==> src/rtl/serial_adder_pkg.sv <==
// Shared definitions for the bit-serial adder: FSM state encoding and default width.
package adder;

    localparam int DEFAULT_WIDTH = 8;

    typedef enum logic [1:0] {
        IDLE = 2'd0,
        RUN  = 2'd1,
        DONE = 2'd2
    } state_e;

endpackage

==> src/rtl/full_adder.sv <==
// One-bit full adder cell used as the datapath of the serial adder.
module full_adder (
    input  logic a,
    input  logic b,
    input  logic c,
    output logic sum,
    output logic carry
);

    assign sum   = a ^ b ^ c;
    assign carry = (a & b) | (a & c) | (b & c);

endmodule

==> src/rtl/serial_adder.sv <==
// Bit-serial adder: one full-adder cell processes an operand pair LSB first,
// taking WIDTH cycles per job, with valid/ready handshakes on both sides.
module serial_adder
    import adder::*;
#(
    parameter int WIDTH = DEFAULT_WIDTH
) (
    input  logic             clk,
    input  logic             rst_n,
    input  logic             in_valid,
    output logic             in_ready,
    input  logic [WIDTH-1:0] op_a,
    input  logic [WIDTH-1:0] op_b,
    input  logic             cin,
    output logic             out_valid,
    input  logic             out_ready,
    output logic [WIDTH-1:0] result,
    output logic             cout,
    output logic             busy
);

    localparam int             CW       = (WIDTH > 1) ? $clog2(WIDTH) : 1;
    localparam logic [CW-1:0]  CNT_LAST = CW'(WIDTH - 1);

    state_e           state_q, state_d;
    logic [WIDTH-1:0] a_q, a_d;
    logic [WIDTH-1:0] b_q, b_d;
    logic [WIDTH-1:0] res_q, res_d;
    logic             carry_q, carry_d;
    logic [CW-1:0]    cnt_q, cnt_d;
    logic             in_ready_q, out_valid_q, busy_q;
    logic             sum_s, carry_s;

    full_adder u_cell (
        .a     (a_q[0]),
        .b     (b_q[0]),
        .c     (carry_q),
        .sum   (sum_s),
        .carry (carry_s)
    );

    // Next-state and datapath update for the IDLE/RUN/DONE sequencer.
    always_comb begin
        state_d = state_q;
        a_d     = a_q;
        b_d     = b_q;
        res_d   = res_q;
        carry_d = carry_q;
        cnt_d   = cnt_q;
        case (state_q)
            IDLE: begin
                if (in_valid) begin
                    a_d     = op_a;
                    b_d     = op_b;
                    carry_d = cin;
                    cnt_d   = {CW{1'b0}};
                    state_d = RUN;
                end else begin
                    state_d = IDLE;
                end
            end
            RUN: begin
                a_d     = {1'b0, a_q[WIDTH-1:1]};
                b_d     = {1'b0, b_q[WIDTH-1:1]};
                res_d   = {sum_s, res_q[WIDTH-1:1]};
                carry_d = carry_s;
                // Counter parks on its last value so it never wraps inside a job.
                if (cnt_q == CNT_LAST) begin
                    state_d = DONE;
                end else begin
                    cnt_d = cnt_q + {{(CW-1){1'b0}}, 1'b1};
                end
            end
            DONE: begin
                if (out_ready) begin
                    state_d = IDLE;
                end else begin
                    state_d = DONE;
                end
            end
            default: begin
                state_d = IDLE;
            end
        endcase
    end

    // State, datapath and handshake-output registers with synchronous active-low reset.
    always_ff @(posedge clk) begin
        if (!rst_n) begin
            state_q     <= IDLE;
            a_q         <= {WIDTH{1'b0}};
            b_q         <= {WIDTH{1'b0}};
            res_q       <= {WIDTH{1'b0}};
            carry_q     <= 1'b0;
            cnt_q       <= {CW{1'b0}};
            in_ready_q  <= 1'b1;
            out_valid_q <= 1'b0;
            busy_q      <= 1'b0;
        end else begin
            state_q     <= state_d;
            a_q         <= a_d;
            b_q         <= b_d;
            res_q       <= res_d;
            carry_q     <= carry_d;
            cnt_q       <= cnt_d;
            in_ready_q  <= (state_d == IDLE);
            out_valid_q <= (state_d == DONE);
            busy_q      <= (state_d == RUN);
        end
    end

    assign in_ready  = in_ready_q;
    assign out_valid = out_valid_q;
    assign busy      = busy_q;
    assign result    = res_q;
    assign cout      = carry_q;

endmodule

==> config.mk <==
export PLATFORM = asap7
export DESIGN_NAME = serial_adder
export DESIGN_NICKNAME = d
export VERILOG_FILES = /design/src/rtl/serial_adder_pkg.sv /design/src/rtl/full_adder.sv /design/src/rtl/serial_adder.sv
export SDC_FILE = /design/constraint.sdc
export NUM_CORES = 1
export LEC_CHECK = 0
export CAP_MARGIN = 20
export CORE_ASPECT_RATIO = 1.75
export CORE_MARGIN = 3
export CORE_UTILIZATION = 25
export CORNER = TC
export DETAILED_ROUTE_END_ITERATION = 10
export DONT_BUFFER_PORTS = 1
export PLACE_DENSITY_LB_ADDON = 0.25
export SLEW_MARGIN = 5
export SYNTH_ARGS = -nofsm -noshare
export SYNTH_HDL_FRONTEND = slang
export SYNTH_HIERARCHICAL = 1
export SYNTH_MINIMUM_KEEP_SIZE = 0
export SYNTH_SLANG_ARGS = --single-unit
==> constraint.sdc <==
# times in ps, capacitances in fF
create_clock -name clk -period 190 [get_ports clk]
set_input_delay 9.5 -clock clk [delete_from_list [all_inputs] [get_ports clk]]
set_output_delay 9.5 -clock clk [all_outputs]
set_load 1 [all_outputs]
Yosys cells after proc, flatten, opt, wreduce, memory -nomap -nowiden. Cells that the tools add are included.

Equality and inequality tests: 7. $add $sub $neg: 1. Bitwise gates (word level): 7. Reductions and logical operators: 5. Mux-type cells: 13.

Operators with widths (number): one-hot mux 8 bit (2 select lines) (2); 2-to-1 mux 8 bit (2); 2-to-1 mux 3 bit (2); one-hot mux 2 bit (3 select lines) (1); one-hot mux 3 bit (2 select lines) (1); equality test 2 x 1 -> 1 bit, second input constant (2); equality test 2 bit, second input constant (2); zero test 2 bit (2); 2-to-1 mux 2 bit (2); inequality test 2 bit, second input constant (2); adder 3 x 1 -> 3 bit, second input constant (1); bitwise AND 1 bit (3); equality test 3 bit, second input constant (1); AND reduction 3 bit (1); 2-to-1 mux 1 bit (2); OR 1 bit (2); one-hot mux 1 bit (2 select lines) (1); AND reduction 2 bit (1); nonzero test 2 bit (1); XOR 1 bit (2).

Word-level logic and storage cells: 42. Output and inout bits: 12. Register bits: 33. Bits of input ports: 21.

Logic depth before layout (Yosys ltp). Gate-level depths: netlist (run 1).

Depth after elaboration: 4. Depth in mapped cells: 6. Mapped depth without buffers: 6.

Cells and area by module. The synthesis (run 1) kept the hierarchy.

Modules (own cells, without submodules): serial_adder (instances 1, area an instance 21.097 um^2, cells each 148, sequential area each 9.040 um^2); full_adder (instances 1, area an instance 0.350 um^2, cells each 3, sequential area each 0.000 um^2).

Worst setup path after synthesis (run 1). OpenSTA, ideal clock, no wires.

Kind: flip-flop to flip-flop. Start: register state_q[0]. End: register cnt_q[0]. Path slack: -17.3 ps. Clock period less this slack: 207.3 ps. Library setup time: 20.2 ps. Required time: 169.8 ps. Path buffers: 2. Cell stages (with the launch flop): 7. Arrival: 187.1 ps. Cells stage by stage: DFFHQNx1 > INVx4 > OA21x2 > BUFx6f > BUFx12f > NAND2x1 > OA211x2.

Cells in the longest elaborated chain, start to end: 3. Elaborated cells between the ends (all ways): 7. Those cells by class: eq/ne: 3; mux: 1; reduce/logical: 3.

RTL lines: from (decl) (line serial_adder.sv:25) `state_e state_q, state_d;`; from (signal assigned) (line serial_adder.sv:100) `state_q <= state_d;`; equality test 2 x 1 -> 1 bit or zero test 2 bit (tied branches) (line serial_adder.sv:50) `case (state_q)`; inequality test 2 bit (no line) or nonzero test 2 bit (tied branches); AND reduction 3 bit (no line); to (signal assigned) (line serial_adder.sv:95) `cnt_q <= {CW{1'b0}};`; to (signal assigned) (line serial_adder.sv:105) `cnt_q <= cnt_d;`; to (decl) (line serial_adder.sv:30) `logic [CW-1:0] cnt_q, cnt_d;`.

Parallel ways exist; a longest one is shown, timed or not. A chain may end at the register's enable or synchronous reset.

==> impl_metrics.toml, run 1 <==
[synthesis]
synth-seq-cells = 31
ys_warn_count = 33
syn_nets = 173
synth_area_um2 = 21.45
syn_inst = 151
syn-mean-instance-area_um2 = 0.1420
synth_cell_types = 22
synth_seq_area_share_pct = 42.15

[timing]
max_clock_freq_ghz = 5.023
setup_slack_ps = -9.078
setup_tns_ps = -112.7
final-hold-violation-count = 0
fin_crit_sh_pct = 104.8
tightest_slew_ps = 67.45
setup_violations = 21
fin_crit_ps = 199.1
slew_violations = 0
rsz0062_at_grt = "true"
worst_hold_slack_ps = 0.4149
clock_skew_ps = 2.995
max-slew-margin-rel_pct = 78.92

[hold_path]
hold_class = "input pin to flop"
hp-start = "op_b[5]"
hold_end = "b_q[5]$_SDFFE_PN0P_"
hold_depth = 4

[finish]
drive_gt1_share_pct = 54.34
postLayoutCellArea_um2 = 30.38
postLayoutCoreUtil_pct = 36.72
instances_no_fill = 307
layout.nets = 241
area_growth_syn_to_layout_pct = 41.67
fill_cells = 406
diodes = 0

[placement]
dp_cells = 247
routabilityCongestion = 0.5050
place_area_um2 = 24.90
post-place-ws_ps = -14.40
port_buffers = 0
dp_hpwl_um = 385.9

[global_route]
overflow = 0
grt_usage_pct = 2.632
grt_pass1_wl_um = 793
grt_max_degree = 19
grt_pass1_vias = 1663

[clock_network]
clock_sinks = 31
clk_latency_ps = 54
cts-buffers-inserted = 5
clkTransAtPathRegs_ps = 20
cts_tree = "built"
cts_root_buf = "BUFx4"
clk_path_buf_depth = 2
cts_max_level = 2

[power_and_ir_drop]
p_leak_nw = 25.88
ir_worst_vdd_mv = 3.186
seqPwrFrac_pct = 46.7
p_int_uw = 346.9
power_uw = 467.8
p_switching_uw = 120.8
swShare_pct = 25.83
p_comb_share_pct = 22.5
clkPwrFrac_pct = 30.8
p_per_area_nw_per_um2 = 15390

[worst_setup_path]
worstSetupStartpointType = "flop"
regToRegSetupSlack_ps = -9
reg2reg_depth = 6
arrival_ps = 242
crit_type = "flop to flop"
r2r-start = "out_valid$_SDFF_PN0_"
r2r-end = "cout$_SDFFE_PN0P_"
crit_fanout = 4
cp.required_ps = 233
endpoint_kind = "flop"

[job]
cap_violations = 0

[route]
m3_length_um = 254
drt_iter0_drc = 48
drt_first_pass_iters = 2
vias_per_cell = 5.202
drt_wl_total_um = 524
m4_length_um = 49
vias = 1597
antenna_left = 0
wl_per_cell_um = 1.707
wl_m2_um = 187
top_layer_used = "M5"
drc = 0

[die]
start_util_pct = 25.92
die_w_um = 13.00
io_pins = 33
die_y_um = 18.25
rows = 44
core_um2 = 82.76
die-area_um2 = 237.3

[outcome]
violations = "negative setup slack"
outcome = "complete, but fails checks"
-- layout make-up --
cell class | count | area, um^2 | area share, %
clock buffers | 7 | 0.8311 | 2.735
inverters | 20 | 1.006 | 3.311
multi-input cells | 89 | 10.31 | 33.93
flip-flops and latches | 31 | 9.040 | 29.75
well taps | 88 | 2.566 | 8.445
repair buffers | 72 | 6.634 | 21.83
-- how the worst max path moves through the flow --
stage	end	from	slack, ps
4_1_cts	cnt_q[0]$_SDFFE_PN0P_	state_q[0]$_SDFF_PN0_	-8
6_report	cout$_SDFFE_PN0P_	out_valid$_SDFF_PN0_	-9
5_1_grt	cout$_SDFFE_PN0P_	out_valid$_SDFF_PN0_	-14
2_1_floorplan	cnt_q[0]$_SDFFE_PN0P_	state_q[0]$_SDFF_PN0_	-14
3_5_place_dp	cnt_q[0]$_SDFFE_PN0P_	state_q[0]$_SDFF_PN0_	-14
3_3_place_gp	cnt_q[0]$_SDFFE_PN0P_	state_q[0]$_SDFF_PN0_	-8
-- timing repair --
item | CTS | global route
setup buffers | 4 | 5
setup endpoints to repair | 21 | 27
pin swaps | 10 | 7
cloned | 0 | 1
resized for setup | 9 | 5
hold buffers | 43 | 0
endpoints found under the hold margin | 31 | 0
-- per-layer routing --
layer	global-route usage, %	vias to the layer above
M4	1.612	18
M3	5.053	64
M7	0	-
M6	0	0
M1	-	661
M5	1.401	0
M2	4.848	854
-- worst max-delay path, cell delays in order, from the launching register on --
cell and delay, ps:
DFFHQNx1 55, BUFx6f 22, BUFx12f 17, OA21x2 30
BUFx3 22, OA21x2 20, OA21x2 21
-- cell families (layout without fill, tap and decap cells) --
group	count (synthesis)	in the layout	synth area share (%)
DFF	31	31	42.15
AOI/OAI and AO/OA	60	60	35.01
and+or+nand+nor	28	28	11.83
adders and majority gates	1	1	0.9517
buffers and inverters	31	99	10.06
-- power groups by stage --
stage	Sequential (mW)	Clock, mW	Combinational [mW]
after floorplan	0.224	0	0.0686
after global placement	0.225	0	0.0798
after detailed placement	0.225	0	0.0812
after CTS	0.218	0.146	0.103
after global routing	0.219	0.153	0.111
final	0.218	0.144	0.105
-- cells in the final DEF (no fill, tap or decap) --
| cell type | n |
|---|---|
| INVx3 | 2 |
| AND4x1 | 1 |
| AND3x1 | 4 |
| NAND2x1 | 15 |
| FAx1 | 1 |
| OA21x2 | 23 |
| OA211x2 | 10 |
| BUFx4f | 2 |
| AOI211x1 | 1 |
| INVx2 | 2 |
| OAI21x1 | 1 |
| AO21x1 | 12 |
| DFFHQNx1 | 31 |
| BUFx4 | 5 |
| OR3x1 | 2 |
| NOR2x1 | 3 |
| BUFx2 | 43 |
| BUFx6f | 13 |
| BUFx12f | 1 |
| AOI221x1 | 13 |
| OR4x1 | 1 |
| INVx4 | 1 |
| INVx1 | 15 |
| NAND2x2 | 2 |
| BUFx10 | 1 |
| BUFx3 | 14 |
-- registers in the layout (all words and copies together), names as in the netlist --
signal and count:
cnt_q 3, state_q 1, cout 1, a_q 8, out_valid 1, b_q 8, in_ready 1, result 8
-- cells in the mapped netlist --
cell type  count  area, um^2
NAND2x1       16       1.400
AO21x1        12       1.050
INVx3          2      0.1458
OAI21x1        1      0.1166
OA211x2       10       1.166
OA21x2        23       2.347
BUFx2          5      0.3645
DFFHQNx1      31       9.040
INVx4          1     0.08748
FAx1           1      0.2041
NOR2x1         3      0.2624
AND4x1         1      0.1021
AOI221x1      13       2.654
INVx1         17      0.7436
BUFx6f         2      0.2916
AOI211x1       1      0.1750
BUFx12f        1      0.2624
NAND2x2        1      0.1458
BUFx3          3      0.2624
OR3x1          2      0.1750
AND3x1         4      0.3499
OR4x1          1      0.1021
Note: power is estimated with default switching activity, not from simulation.
==> run 2, diff against run 1 <==
--- a/config.mk
+++ b/config.mk
@@ -12,6 +12,7 @@
 export CORNER = TC
 export DETAILED_ROUTE_END_ITERATION = 10
 export DONT_BUFFER_PORTS = 1
+export GPL_TIMING_DRIVEN = 0
 export PLACE_DENSITY_LB_ADDON = 0.25
 export SLEW_MARGIN = 5
 export SYNTH_ARGS = -nofsm -noshare
==> run 2 against run 1 <==
Against the previous run: the flow still finishes with violations (negative setup slack); setup slack better by 0.65 ps; first-iteration DRC count is 35% lower; sequential share of layout area is 1.0 points higher; largest cell class unchanged; die area stayed put; largest power group unchanged; clock power is 6% higher.
==> impl_metrics.toml, run 2 (synthesis gave the netlist of run 1 again) <==
[power_and_ir_drop]
p_int_uw = 346.4
clkPwrFrac_pct = 32.1
p_leak_nw = 23.47
swShare_pct = 26.65
power_uw = 472.4
seqPwrFrac_pct = 46.1
p_switching_uw = 125.9
p_comb_share_pct = 21.8
ir_worst_vdd_mv = 3.533
p_per_area_nw_per_um2 = 16070

[die]
die_y_um = 18.25
die-area_um2 = 237.3
io_pins = 33
core_um2 = 82.76
rows = 44
die_w_um = 13.00
start_util_pct = 25.92

[clock_network]
cts_root_buf = "BUFx4"
clkTransAtPathRegs_ps = 21
cts-buffers-inserted = 5
clock_sinks = 31
cts_max_level = 2
clk_path_buf_depth = 2
clk_latency_ps = 54
cts_tree = "built"

[route]
m4_length_um = 60
drc = 0
wl_m2_um = 183
m3_length_um = 244
drt_iter0_drc = 31
vias = 1609
drt_wl_total_um = 525
antenna_left = 0
drt_first_pass_iters = 2
wl_per_cell_um = 1.762
vias_per_cell = 5.399

[worst_setup_path]
arrival_ps = 244
endpoint_kind = "flop"
cp.required_ps = 235
crit_fanout = 10
worstSetupStartpointType = "flop"
crit_type = "flop to flop"

[outcome]
outcome = "complete, but fails checks"
violations = "negative setup slack"

[timing]
final-hold-violation-count = 0
clock_skew_ps = 3.235
setup_slack_ps = -8.429
worst_hold_slack_ps = 0.6473
fin_crit_ps = 198.4
tightest_slew_ps = 86.53
fin_crit_sh_pct = 104.4
max_clock_freq_ghz = 5.040
slew_violations = 0
max-slew-margin-rel_pct = 72.96
rsz0062_at_grt = "true"
setup_violations = 19

[finish]
area_growth_syn_to_layout_pct = 37.05
drive_gt1_share_pct = 51.90
mostFrequentLayoutCells = "45 x BUFx2, 31 x DFFHQNx1, 23 x OA21x2"
diodes = 0
fill_cells = 424
layout.nets = 231
postLayoutCoreUtil_pct = 35.52
final_common_cell = "BUFx2"
instances_no_fill = 298

[global_route]
grt_pass1_wl_um = 816
overflow = 0
grt_usage_pct = 2.729
grt_pass1_vias = 1693
grt_max_degree = 11

[hold_path]
hold_class = "input pin to flop"

[placement]
routabilityCongestion = 0.4923
dp_cells = 239
post-place-ws_ps = -25.73
dp_hpwl_um = 394.8
port_buffers = 0

[job]
cap_violations = 0
==> run 2: final cells by class <==
cell class                 instances  area (um^2)  share of cell area, %
multi-input combinational         89        10.31                  35.07
inverter                          20       0.9914                  3.373
sequential                        31        9.040                  30.75
clock inverter                     1      0.07290                 0.2480
buffer                            10        1.443                  4.911
tap                               88        2.566                  8.730
clock buffer                       7       0.8311                  2.827
timing repair buffer              52        4.141                  14.09
==> run 2: through the flow <==
step | TNS, ps | cell area, um^2
2_1_floorplan | -113.0 | 21.56
3_3_place_gp | -388.4 | 24.13
3_5_place_dp | -457.3 | 24.13
4_1_cts | -167.2 | 28.97
5_1_grt | -158.2 | 29.39
6_report | -69.87 | 29.39
==> run 2: metal layers <==
metal / track usage (%) / part of all wire (%) / up-vias
M1: - / - / 642
M2: 4.683 / 35 / 854
M3: 5.372 / 46 / 91
M4: 1.968 / 11 / 22
M5: 1.368 / 6.9 / 0
M6: 0 / 0 / 0
M7: 0 / 0 / -
==> run 2: critical path, cell delays in order, from the launching register on <==
cell      delay (ps)
DFFHQNx1          65
INVx4             19
OA21x2            37
BUFx12f           24
OA21x2            21
OA21x2            21
==> run 2: power by group through the flow <==
stage               logic (mW)  registers, mW  clock network, mW
floorplan               0.0686          0.224                  0
global placement        0.0757          0.225                  0
detailed placement      0.0769          0.226                  0
CTS                      0.101          0.218              0.154
global route             0.109          0.219              0.160
finish                   0.103          0.218              0.152
==> run 2: worst paths after layout <==
| path | from | to | slack (ps) | depth (start not counted) |
|---|---|---|---|---|
| max reg2reg | state_q[0]$_SDFF_PN0_ | a_q[0]$_SDFFE_PN0P_ | -8 | 5 |
| max | state_q[0]$_SDFF_PN0_ | a_q[0]$_SDFFE_PN0P_ | -8 | 5 |
| min | op_a[3] | a_q[3]$_SDFFE_PN0P_ | 0.6 | 4 |
| min reg2reg | cnt_q[2]$_SDFFE_PN0P_ | cnt_q[2]$_SDFFE_PN0P_ | 60 | 1 |
==> run 2: repair_timing <==
action                                  4_1_cts  5_1_grt
endpoints found under the hold margin        22        1
pin swaps                                     3        6
hold buffers                                 41        1
setup buffers                                 6        3
gates resized for setup                       7        5
cloned                                        0        1
endpoints found under the setup margin       31       29
==> run 3, diff against run 2 <==
--- a/config.mk
+++ b/config.mk
@@ -14,6 +14,7 @@
 export DONT_BUFFER_PORTS = 1
 export GPL_TIMING_DRIVEN = 0
 export PLACE_DENSITY_LB_ADDON = 0.25
+export RECOVER_POWER = 100
 export SLEW_MARGIN = 5
 export SYNTH_ARGS = -nofsm -noshare
 export SYNTH_HDL_FRONTEND = slang
==> constraint.sdc (replaced) <==
# times in ps, capacitances in fF
create_clock -name clk -period 190 [get_ports clk]
set_input_delay 38 -clock clk [delete_from_list [all_inputs] [get_ports clk]]
set_output_delay 38 -clock clk [all_outputs]
set_load 1 [all_outputs]
==> run 3 against run 2 <==
Against the previous run: the flow still finishes with violations (negative setup slack); routed wire length is 2.3% lower; non-clock buffer count is 27 lower; largest cell class unchanged; final cell count is 9.1% lower; clock skew is 0.22 ps higher; sequential cell count stayed put; die area stayed put; register-to-register slack worse by 5 ps; via count is 7.6% lower.
==> impl_metrics.toml, run 3 (synthesis gave the netlist of run 1 again) <==
[worst_setup_path]
cp.depth = 2
slowest_stage = "DFFHQNx1"
worstPathCellList = "INVx4 > BUFx6f"
r2r-end = "cout$_SDFFE_PN0P_"
worstSetupStartpointType = "flop"
crit_path_max_incr_delay_ps = 65
cp.required_ps = 152
regToRegSetupSlack_ps = -13
crit_family = "flip-flops"
reg2reg_depth = 5
crit_fanout = 10
endpoint_kind = "output pin"
arrival_ps = 167
crit_end = "busy"
critical_path_buf_inv_count = 2
r2r-start = "state_q[0]$_SDFF_PN0_"
crit_type = "flop to output pin"
startpoint = "state_q[0]$_SDFF_PN0_"

[placement]
routabilityCongestion = 0.4923
port_buffers = 0
dp_hpwl_um = 394.8
post-place-ws_ps = -25.73
place_area_um2 = 24.13

[finish]
mostFrequentLayoutCells = "31 x DFFHQNx1, 23 x OA21x2, 17 x BUFx2"
multi_input_area_um2 = 10.31
regArea_um2 = 9.040
layout.nets = 204
area_growth_syn_to_layout_pct = 27.19
postLayoutCellArea_um2 = 27.28
diodes = 0
postLayoutCoreUtil_pct = 32.96
fill_cells = 425
final_common_cell = "DFFHQNx1"
drive_gt1_share_pct = 44.81

[route]
drc = 0
wl_m2_um = 175
drt_first_pass_iters = 4
top_layer_used = "M5"
antenna_left = 0
vias_per_cell = 5.487
wl_per_cell_um = 1.893
m4_length_um = 61
drt_iter0_drc = 28
drt_wl_total_um = 513
m3_length_um = 237
vias = 1487

[clock_network]
cts_tree = "built"
clk_path_buf_depth = 2
clkTransAtPathRegs_ps = 21
cts-buffers-inserted = 5
clk_latency_ps = 54
cts_root_buf = "BUFx4"
clock_sinks = 31
cts_max_level = 2

[timing]
setup_tns_ps = -179.7
final-hold-violation-count = 0
setup_violations = 21
fin_crit_sh_pct = 107.8
max_clock_freq_ghz = 4.884
slew_violations = 0
fin_crit_ps = 204.8
setup_slack_ps = -14.75
clock_skew_ps = 3.456
rsz0062_at_grt = "true"
tightest_slew_ps = 85.66
max-slew-margin-rel_pct = 73.23

[global_route]
grt_max_degree = 11
overflow = 0
grt_pass1_wl_um = 787
grt_pass1_vias = 1570
grt_usage_pct = 2.672

[power_and_ir_drop]
p_leak_nw = 21.52
swShare_pct = 26.70
p_int_uw = 337.4
ir_worst_vdd_mv = 3.530
seqPwrFrac_pct = 47.3
p_comb_share_pct = 19.7
clkPwrFrac_pct = 33.0
p_per_area_nw_per_um2 = 16880
p_switching_uw = 122.9

[die]
die_w_um = 13.00
die_y_um = 18.25
rows = 44
die-area_um2 = 237.3
core_um2 = 82.76
start_util_pct = 25.92
io_pins = 33

[outcome]
violations = "negative setup slack"
outcome = "complete, but fails checks"

[job]
cap_violations = 0

[hold_path]
hold_class = "input pin to flop"
hp-start = "op_b[7]"
run 3: changes by cell type in the layout (fill, tap and decap cells not counted):
cell,previous run,this run
BUFx12f,2,1
BUFx2,45,17
INVx2,1,0
BUFx3,6,8
INVx3,3,4
run 3: layer usage:
| layer | GRT usage (%) | up-vias |
|---|---|---|
| M1 | - | 588 |
| M2 | 4.610 | 791 |
| M3 | 5.188 | 83 |
| M4 | 1.866 | 25 |
| M5 | 1.467 | 0 |
| M6 | 0 | 0 |
| M7 | 0 | - |
run 3: through the flow:
stage               hold slack (ps)  power (mW)  instances
floorplan                     52.31      0.2930        151
global placement              53.53      0.3012        239
detailed placement            53.70      0.3025        239
CTS                           2.324      0.4621        267
global route                  1.441      0.4743        271
finish                        2.210      0.4604        271
run 3: worst min path at each step:
stage                     slack, ps  cells past startpoint             endpoint
after floorplan                  52                      2  a_q[1]$_SDFFE_PN0P_
after global placement           54                      2  b_q[6]$_SDFFE_PN0P_
after detailed placement         54                      2  b_q[6]$_SDFFE_PN0P_
after CTS                         2                      3  b_q[7]$_SDFFE_PN0P_
after global routing              1                      3  a_q[7]$_SDFFE_PN0P_
final                             2                      3  b_q[7]$_SDFFE_PN0P_
run 3: layout make-up:
| type | count | share of cell area, % |
|---|---|---|
| plain buffers | 10 | 4.757 |
| clock buffers | 7 | 3.046 |
| clock inverters | 1 | 0.2672 |
| inverters | 20 | 3.688 |
| multi-input cells | 89 | 37.79 |
| flip-flops and latches | 31 | 33.14 |
| well taps | 88 | 9.407 |
| repair buffers | 25 | 7.910 |
run 3: worst register-to-register path, stage by stage, from the launching register on:
cell	delay (ps)
DFFHQNx1	65
INVx4	21
OA21x2	40
BUFx6f	25
OA21x2	21
OA21x2	21
run 3: repair_timing:
item | 4_1_cts | 5_1_grt
resized for setup | 8 | 5
setup buffers | 5 | 5
gates cloned | 1 | 0
endpoints found under the hold margin | 16 | 0
endpoints found under the setup margin | 32 | 32
pin swaps | 3 | 3
hold buffers | 14 | 0
run 3: power by group through the flow:
| stage | sequential (mW) | combinational, mW | clock (mW) |
|---|---|---|---|
| 6_report | 0.218 | 0.0906 | 0.152 |
| 5_1_grt | 0.219 | 0.0959 | 0.160 |
| 4_1_cts | 0.218 | 0.0902 | 0.154 |
| 3_5_place_dp | 0.226 | 0.0769 | 0 |
| 3_3_place_gp | 0.225 | 0.0757 | 0 |
| 2_1_floorplan | 0.224 | 0.0686 | 0 |
